===== src/rtl/alu_issue_stage.sv =====
// rtl/alu_issue_stage.sv - register-read/issue stage feeding an external ALU with one execute slot
// Operands come from the register file or are forwarded from the result currently in the execute slot.
module alu_issue_stage #(
    parameter int DW = 8,
    parameter int AW = 3
) (
    input  logic          Clk,
    input  logic          Reset_n,
    input  logic          InValid,
    output logic          InReady,
    input  logic [2:0]    InOp,
    input  logic [AW-1:0] InRa,
    input  logic [AW-1:0] InRb,
    input  logic [AW-1:0] InRd,
    input  logic          InUseImm,
    input  logic [DW-1:0] InImm,
    output logic [DW-1:0] InputA,
    output logic [DW-1:0] InputB,
    output logic [2:0]    OP,
    input  logic [DW-1:0] AluOut,
    output logic          ResValid,
    input  logic          ResReady,
    output logic [DW-1:0] ResData,
    output logic [AW-1:0] ResRd
);

    localparam int NREG = 1 << AW;

    logic [DW-1:0] rf_q [NREG];

    logic          e_valid_q, e_valid_d;
    logic [DW-1:0] a_q, a_d;
    logic [DW-1:0] b_q, b_d;
    logic [2:0]    op_q, op_d;
    logic [AW-1:0] rd_q, rd_d;

    logic          accept;
    logic          wb_en;
    logic [DW-1:0] opa;
    logic [DW-1:0] opb;

    assign InReady  = !e_valid_q || ResReady;
    assign accept   = InValid && InReady;
    assign wb_en    = e_valid_q && ResReady && (rd_q != '0);
    assign ResValid = e_valid_q;
    assign InputA   = a_q;
    assign InputB   = b_q;
    assign OP       = op_q;
    assign ResRd    = rd_q;
    assign ResData  = AluOut;

    // R0 wins over forwarding so a pending write to R0 never leaks into a read of it.
    always_comb begin
        opa = '0;
        if (InRa != '0) begin
            if (e_valid_q && (rd_q == InRa)) begin
                opa = AluOut;
            end else begin
                opa = rf_q[InRa];
            end
        end
    end

    always_comb begin
        opb = '0;
        if (InUseImm) begin
            opb = InImm;
        end else if (InRb != '0) begin
            if (e_valid_q && (rd_q == InRb)) begin
                opb = AluOut;
            end else begin
                opb = rf_q[InRb];
            end
        end
    end

    always_comb begin
        e_valid_d = e_valid_q;
        a_d       = a_q;
        b_d       = b_q;
        op_d      = op_q;
        rd_d      = rd_q;
        if (accept) begin
            e_valid_d = 1'b1;
            a_d       = opa;
            b_d       = opb;
            op_d      = InOp;
            rd_d      = InRd;
        end else if (e_valid_q && ResReady) begin
            e_valid_d = 1'b0;
        end
    end

    always_ff @(posedge Clk or negedge Reset_n) begin
        if (!Reset_n) begin
            e_valid_q <= 1'b0;
            a_q       <= '0;
            b_q       <= '0;
            op_q      <= '0;
            rd_q      <= '0;
        end else begin
            e_valid_q <= e_valid_d;
            a_q       <= a_d;
            b_q       <= b_d;
            op_q      <= op_d;
            rd_q      <= rd_d;
        end
    end

    // Entry 0 is cleared by reset and never written afterwards.
    always_ff @(posedge Clk or negedge Reset_n) begin
        if (!Reset_n) begin
            for (int i = 0; i < NREG; i++) begin
                rf_q[i] <= '0;
            end
        end else if (wb_en) begin
            rf_q[rd_q] <= AluOut;
        end
    end

endmodule


===== config.mk =====
export PLATFORM = asap7
export DESIGN_NAME = alu_issue_stage
export DESIGN_NICKNAME = d
export VERILOG_FILES = /design/src/rtl/alu_issue_stage.sv
export SDC_FILE = /design/constraint.sdc
export NUM_CORES = 1
export LEC_CHECK = 0
export ABC_AREA = 1
export BUFFER_PORTS_ARGS = -buffer_cell BUFx2_ASAP7_75t_R
export CAP_MARGIN = 20
export CORE_MARGIN = 1.2
export CORE_UTILIZATION = 23
export CORNER = BC
export CTS_CLUSTER_SIZE = 10
export DETAILED_ROUTE_END_ITERATION = 6
export PLACE_DENSITY_LB_ADDON = 0.25
export SKIP_CTS_REPAIR_TIMING = 1
export SYNTH_ARGS = -nofsm -noshare
export SYNTH_HDL_FRONTEND = slang
export SYNTH_SLANG_ARGS = --single-unit

===== constraint.sdc =====
# times in ps, capacitances in fF
create_clock -name Clk -period 409 [get_ports Clk]
set_input_delay 0 -clock Clk [delete_from_list [all_inputs] [get_ports Clk]]
set_output_delay 0 -clock Clk [all_outputs]
set_load 1 [all_outputs]

* Yosys cells after proc, flatten, opt, wreduce, memory -nomap -nowiden
Cells that the tools add are included.
Word-level totals: bits in registers 87, bits of input ports 33, output and inout bits 32, logic and storage cells 50
Cells by class: order comparisons 4, equality and inequality tests 2, multiplexer cells 16, bitwise operators 3, reduce and logical (&&, ||, !) cells 12
Operator list (count):
- two-way mux 8 bit | 10
- bitwise mux 64 bit | 1
- binary-select mux 8 bit (select 3 bit) | 2
- demux 8 bit (select 3 bit) | 1
- >= comparator 4 bit, second input constant | 3
- NOT 3 -> 4 bit | 3
- nonzero test 3 bit | 3
- equality test 3 bit | 2
- logical AND 1 bit | 6
- less-than comparator 4 x 1 -> 1 bit, second input constant | 1
- two-way mux 1 bit | 2
- nonzero test 2 bit | 1
- zero test 1 bit | 1
- logical OR 1 bit | 1

* Depth between registers and ports, before layout
Gate-level depths: netlist of run 1.
depth in word-level cells 7, mapped depth 9, depth with buffers taken out 8

* Worst setup path after synthesis of run 1
No wires, ideal clock.
kind reg2reg, start reg rd_q[0] (netlist: ResRd[0]), end reg rf_q[38] (netlist name), setup time 5.2 ps, data arrival time 170.8 ps, data required time 403.8 ps, slack 233.0 ps, cell stages (with the launch flop) 8, path buffers 2, clock period less this slack 176.0 ps, cells stage by stage DFFASRHQNx1 > INVx4 > AND3x2 > AND3x1 > BUFx6f > BUFx12f > NOR2x1 > AO21x2
On the way: word-level cells in the longest chain between the ends 6, elaborated cells between the ends (all ways) 9, those cells by class order compare (2); mux (3); bitwise (1); reduce/logical (3)
Ends and longest elaborated chain:
- start: declaration | line 35 | logic [AW-1:0] rd_q, rd_d;
- start signal: assignment | line 106 | rd_q <= rd_d;
- NOT 3 -> 4 bit (implied by the code) | line 117 | rf_q[rd_q] <= AluOut;
- >= comparator 4 bit (implied by the code) or less-than comparator 4 x 1 -> 1 bit (tied branches) | line 117
- logical AND 1 bit (implied by the code) | line 117
- two-way mux 8 bit (implied by the code) | line 117
- demux 8 bit (select 3 bit) | line 117
- bitwise mux 64 bit | line 117
- end signal: indexed assignment | line 117
- end: declaration | line 29 | logic [DW-1:0] rf_q [NREG];
Parallel ways exist; a longest one is shown, timed or not. A chain may end at the register's enable or synchronous reset.

* Worst setup path after layout of run 1
start reg e_valid_q (netlist: ResValid), end reg b_q[5] (netlist: InputB[5])
On the way: word-level cells in the longest chain between the ends 4, elaborated cells between the ends (all ways) 7, those cells by class mux (3); reduce/logical (4)
Ends and longest elaborated chain:
- start: declaration | line 31 | logic e_valid_q, e_valid_d;
- start signal: assignment | line 102 | e_valid_q <= e_valid_d;
- logical AND 1 bit | line 69 | if (e_valid_q && (rd_q == InRb)) begin
- two-way mux 8 bit | line 69
- two-way mux 8 bit | line 68 | end else if (InRb != '0) begin
- two-way mux 8 bit | line 66 | if (InUseImm) begin
- end signal: assignment | line 98 | b_q <= '0;
- end signal: assignment | line 104 | b_q <= b_d;
- end: declaration | line 33 | logic [DW-1:0] b_q, b_d;
Parallel ways exist; a longest one is shown, timed or not.

==> metrics.yaml, run 1 <==
drive_gt1_share_pct: 26.69
yosys.cell_types.count: 32
syn_to_final_growth_pct: 19.03
synth-seq-area-share_pct: 39.20
hold_class: "input port to flop"
yosysMostFrequentCell: "AO21x1"
detail-route-antenna-nets: 0
drv_slew: 0
antenna_cells: 0
relSlewSlack_pct: 36.97
yosys.area.top_type: "DFFASRHQNx1"
grt_pass1_vias: 4820
drtIter0Drc: 82
cp-start-kind: "flop"
rsz0062_at_grt: "no"
synth_top_area_share_pct: 39.20
fin_tns_setup_ps: 0
yosys-top-cells-count: "111 x AO21x1, 84 x NOR2x1, 79 x DFFASRHQNx1"
clock_latency_ps: 48
wl_um: 2223
worst_r2r_endpoint: "InputB[5]"
cp-endpoint: "InputB[5]"
route.m3.wl_um: 1004
row_count: 66
fin_crit_ps: 227.1
numCtsBuffers: 9
core_um2: 323.3
pre_cts_slack_ps: 190.9
drc: 0
hold_ws_ps: -0.6170
critical_path_class: "flop to flop"
die-area_um2: 425.4
cellLeakagePower_nw: 40.45
dpl-instance-area_um2: 83.43
syn_area_per_cell_um2: 0.1329
arrival_ps: 263
dp_hpwl_um: 1528
cp.required_ps: 445
fin_ws_ps: 181.9
cts_max_path_buffers: 2
routed.top_layer: "M5"
finalInstanceArea_um2: 90.94
violations: "hold timing"
wl_m2_um: 1028
max-vdd-ir-drop_mv: 2.611
vias: 5895
gp_congestion: 0.5615
grt.overflow.total: 0
htreeDepth: 3
setup_viol_count_final: 0
hold_violations: 1
cts_root_buf: "BUFx4"
tritoncts: "done"
via_per_inst: 6.550
r2r_slack_ps: 182
synthCells: 575
fin_nets: 799
rr_worst_depth: 8
crit_start: "ResValid"
grt_pass1_wl_um: 3066
grt_max_degree: 58
die_h_um: 20.63
track_usage_pct: 5.936
power_density_mw_per_mm2: 14140
max_freq_mhz: 4404
cp_max_fo: 16
drv_cap: 0
worstMarginPinSlew_ps: 201.7
first_pass_iters: 3
synth_warnings: 1
ys_top_cells_by_area: "DFFASRHQNx1 39%, AO21x1 13%, NOR2x1 9.6%"
cts.sinks: 79
die_x_um: 20.63
endpoint_kind: "flop"
io_buffers: 64
r2r_start: "ResValid"
wl_per_cell_um: 2.470
async_flop_share_pct: 100.0
m4_length_um: 155
start_util_pct: 23.63
syn_area_um2: 76.40
outcome: "finished, violations left"
cts.clk_slew.worst_paths_ps: 19
ys_ff_latch: 79
ys.flop_type: "DFFASRHQNx1"
timing.final.crit_share_pct: 55.52
io_pins: 65
finClkSkew_ps: 2.836
==> per-layer routing <==
metal  vias up  track usage [%]
M6           0                0
M7           -                0
M3         265            10.67
M1        2172                -
M2        3428            15.62
M5           0            1.191
M4          30            1.561
==> worst min-delay path by stage <==
| stage | from | end | slack [ps] | cells after the start |
|---|---|---|---|---|
| after floorplan | Reset_n | InputA[0] | -17 | 0 |
| after global placement | InImm[6] | InputB[6] | 18 | 3 |
| after detailed placement | InImm[6] | InputB[6] | 18 | 3 |
| after CTS | InImm[6] | InputB[6] | -37 | 3 |
| after global routing | AluOut[3] | InputA[3] | 0.9 | 5 |
| final | AluOut[3] | InputA[3] | -0.6 | 5 |
==> per-stage QoR <==
step	instances	util [%]	total power, mW
global placement	807	25.80	1.071
finish	900	28.13	1.286
global route	900	28.13	1.334
detailed placement	807	25.80	1.070
floorplan	653	-	0.9814
CTS	820	26.32	1.268
==> final cells by class <==
cell class              count  area, um^2
well taps                 132       3.849
tie cells                  79       3.455
repair buffers            145       10.59
clock buffers              13       1.677
fillers                  1491       232.4
flip-flops and latches     79       29.95
multi-input cells         383       38.14
inverters                  69       3.281
==> cells by family (layout without fill, tap and decap cells) <==
kind of cell | count (synthesis) | in the layout | synth area share (%)
other | 1 | 79 | 0.05725
AND/OR/NAND/NOR | 152 | 152 | 18.44
AO/OA/AOI/OAI | 227 | 227 | 30.65
buffers and inverters | 112 | 227 | 10.82
flip-flops | 79 | 79 | 39.20
XOR/XNOR | 4 | 4 | 0.8397
==> critical path, stage by stage (launching register included) <==
cell         delay [ps]
DFFASRHQNx1          54
INVx4                14
NAND2x2              20
AND2x2               42
INVx4                25
AOI21x1              11
BUFx2                17
AOI21x1               7
BUFx2                14
==> state kept, by name (all words and copies together), names as in the netlist <==
| register | flops |
|---|---|
| InputA | 8 |
| InputB | 8 |
| OP | 3 |
| ResRd | 3 |
| ResValid | 1 |
| rf_q | 56 |
==> cells in the final DEF (no fill, tap or decap), types with 8 or more instances in the layout <==
cell,Yosys,layout
AO21x2,8,8
AND3x1,14,14
DFFASRHQNx1,79,79
INVx1,61,61
BUFx2,18,144
AOI21x1,53,53
OAI21x1,41,41
AO21x1,111,111
TIEHIx1,1,79
NOR2x1,84,84
BUFx4,0,9
NAND2x1,30,30
==> power by group <==
group	internal, mW	switching, mW
Sequential	0.448	0.129
Clock	0.102	0.0992
Combinational	0.255	0.254
Total	0.804	0.482
Power figures use the tool's default switching activity.
==> run 2, diff against run 1 <==
--- a/config.mk
+++ b/config.mk
@@ -5,7 +5,7 @@
 export SDC_FILE = /design/constraint.sdc
 export NUM_CORES = 1
 export LEC_CHECK = 0
-export ABC_AREA = 1
+export ABC_AREA = 0
 export BUFFER_PORTS_ARGS = -buffer_cell BUFx2_ASAP7_75t_R
 export CAP_MARGIN = 20
 export CORE_MARGIN = 1.2
==> constraint.sdc (replaced) <==
# times in ps, capacitances in fF
create_clock -name Clk -period 200 [get_ports Clk]
set_input_delay 0 -clock Clk [delete_from_list [all_inputs] [get_ports Clk]]
set_output_delay 0 -clock Clk [all_outputs]
set_load 1 [all_outputs]
==> metrics.yaml, run 2 <==
power_density_mw_per_mm2: 28410  # +100%
cts.clk_slew.worst_paths_ps: 19  # about the same
finalInstanceArea_um2: 90.28  # -0.72%
dp_hpwl_um: 1434  # -6.2%
grt_max_degree: 32  # -45%
cellLeakagePower_nw: 45.14  # +12%
largest_reg_flops: 56  # unchanged
use_m3_pct: 10.42  # -0.25 points
drtIter0Drc: 81  # -1.2%
grt.overflow.total: 0  # unchanged
dpl-instance-area_um2: 82.96  # -0.56%
grt_use_m4_pct: 1.235  # -0.33 points
wl_um: 2090  # -6.0%
io_pins: 65  # unchanged
drc: 0  # unchanged
first_pass_iters: 2  # -1
die-area_um2: 407.6  # -4.2%
fin_nets: 755  # -5.5%
relSlewSlack_pct: 66.04  # +29 points
wl_per_cell_um: 2.442  # -1.2%
worstMarginPinSlew_ps: 108.7  # -93.02 ps
max-vdd-ir-drop_mv: 4.464  # +71%
cts.sinks: 79  # unchanged
die_x_um: 20.19  # -2.1%
cts_root_buf: "BUFx4"
setup_viol_count_final: 0  # unchanged
row_count: 65  # -1.5%
synth-seq-area-share_pct: 41.14  # +1.9 points
cp.required_ps: 236  # -210 ps
hold_ws_ps: 1.705  # +2.322 ps
syn_area_um2: 72.80  # -4.7%
crit_buf_inv: 0  # -4
yosys.area.top_type: "DFFASRHQNx1"
tritoncts: "done"
gp_congestion: 0.5500  # -2.0%
ys_ff_latch: 79  # unchanged
via_per_inst: 6.722  # +2.6%
htreeDepth: 3  # unchanged
timing.final.crit_share_pct: 97.09  # +42 points
critical_path_class: "flop to flop"
core_um2: 310.8  # -3.9%
drive_gt1_share_pct: 46.14  # +19 points
ys.flop_type: "DFFASRHQNx1"
dp.cells: 765  # -5.2%
start_util_pct: 23.42  # -0.21 points
final-instance-count-excl-fill: 856  # -4.9%
detail-route-antenna-nets: 0  # unchanged
cts_max_path_buffers: 2  # unchanged
max_freq_mhz: 5150  # +17%
arrival_ps: 230  # -33 ps
hold_violations: 0  # -1
antenna_cells: 0  # unchanged
hold_class: "input port to flop"
syn_area_per_cell_um2: 0.1395  # +5.0%
yosys-top-cells-count: "90 x NAND2x1, 79 x DFFASRHQNx1, 62 x OA21x2"
critPathTopFamily: "flip-flops"
yosysMostFrequentCell: "NAND2x1"
final_common_cell: "BUFx2"
drv_cap: 0  # unchanged
rsz0062_at_grt: "no"
synthCells: 522  # -9.2%
synth_top_area_share_pct: 41.14  # +1.9 points
pre_cts_slack_ps: 9.887  # -181.0 ps
r2r_slack_ps: 6  # -176 ps
grt.busiest_layer: "M2"
final_util_pct: 29.04  # +0.92 points
critPathMaxStageDelay_ps: 56  # about the same
total_power_mw: 2.565  # +99%
mostFrequentLayoutCells: "141 x BUFx2, 90 x NAND2x1, 79 x DFFASRHQNx1, 79 x TIEHIx1, 62 x OA21x2"
drv_slew: 0  # unchanged
finClkSkew_ps: 4.064  # +1.228 ps
cp-start-kind: "flop"
fin_crit_ps: 194.2  # -32.89 ps
outcome: "complete, no violations"
track_usage_pct: 5.763  # -0.17 points
vias: 5754  # -2.4%
endpoint_kind: "flop"
io_buffers: 64  # unchanged
fin_ws_ps: 5.827  # -176.1 ps
syn_to_final_growth_pct: 24.01
grt_use_m2_pct: 15.06  # -0.56 points
cp_max_fo: 7  # -9
fin_tns_setup_ps: 0  # unchanged
cp_slowest_cell: "DFFASRHQNx1"
synth_warnings: 1  # unchanged
crit_chain: "XNOR2x2, OR4x1, NAND2x2, OA222x2, OA22x2"
top_register: "rf_q"
yosys.cell_types.count: 37  # +16%
numCtsBuffers: 9  # unchanged
nFillCells: 1424  # -4.5%
clock_latency_ps: 50  # +2 ps
grt_pass1_wl_um: 2861  # -6.7%
ys_top_cells_by_area: "DFFASRHQNx1 41%, NAND2x1 11%, OA21x2 8.7%"
async_flop_share_pct: 100.0  # unchanged
die_h_um: 20.19  # -2.1%
grt_pass1_vias: 4685  # -2.8%
run 2: cell types whose count changed after synthesis, moves of 13 or more:
cell | previous run | this run
NOR2x1 | 84 | 9
AOI21x1 | 53 | 7
OAI21x1 | 41 | 2
OA211x2 | 0 | 25
OA21x2 | 6 | 62
AO21x1 | 111 | 17
BUFx2 | 18 | 31
AO221x1 | 0 | 14
OR3x1 | 0 | 14
OA222x2 | 0 | 14
NAND2x1 | 30 | 90
AND2x2 | 7 | 24
run 2: where the power goes:
group | leakage, nW | switching [mW] | internal [mW]
Sequential | 9.61 | 0.221 | 0.896
Combinational | 34.1 | 0.429 | 0.600
Clock | 1.44 | 0.210 | 0.208
run 2: cell families (layout without fill, tap and decap cells):
logic type | count (synthesis) | in the layout | synth area share (%)
compound gates | 163 | 163 | 28.04
xor+xnor | 6 | 6 | 1.402
buf+inv | 117 | 243 | 10.03
simple gates | 156 | 156 | 19.33
other cells | 1 | 79 | 0.06008
flops | 79 | 79 | 41.14
run 2: final timing paths:
path / startpoint / endpoint / cells after the start
setup / recovery: ResRd[0] / InputB[2] / 5
hold / removal: ResReady / ResValid / 5
setup reg to reg: ResRd[0] / InputB[2] / 5
hold reg to reg: InputB[4] / InputB[4] / 1
max in group asynchronous: Reset_n / rf_q[29] / 5
min in group asynchronous: Reset_n / rf_q[23] / 5
run 2: metal layers:
| layer | wire length, um | up-vias | part of all wire, % |
|---|---|---|---|
| M1 | - | 2085 | - |
| M2 | 945 | 3364 | 45 |
| M3 | 940 | 264 | 45 |
| M4 | 156 | 41 | 7.5 |
| M5 | 48 | 0 | 2.3 |
| M6 | 0 | 0 | 0 |
| M7 | 0 | - | 0 |
run 2: final cells by class:
cell class / instances / area [um^2] / area share, %
clock buffers: 13 / 1.633 / 1.809
multi-input cells: 325 / 35.50 / 39.32
flip-flops and latches: 79 / 29.95 / 33.17
well taps: 130 / 3.791 / 4.199
repair buffers: 166 / 13.06 / 14.47
clock inverters: 2 / 0.1458 / 0.1615
tie cells: 79 / 3.455 / 3.828
inverters: 62 / 2.741 / 3.036
run 2: worst register-to-register path, stage delays in order, from the launching register on:
cell and delay, ps:
DFFASRHQNx1 56, XNOR2x2 31, OR4x1 34, NAND2x2 17, OA222x2 28, OA22x2 16
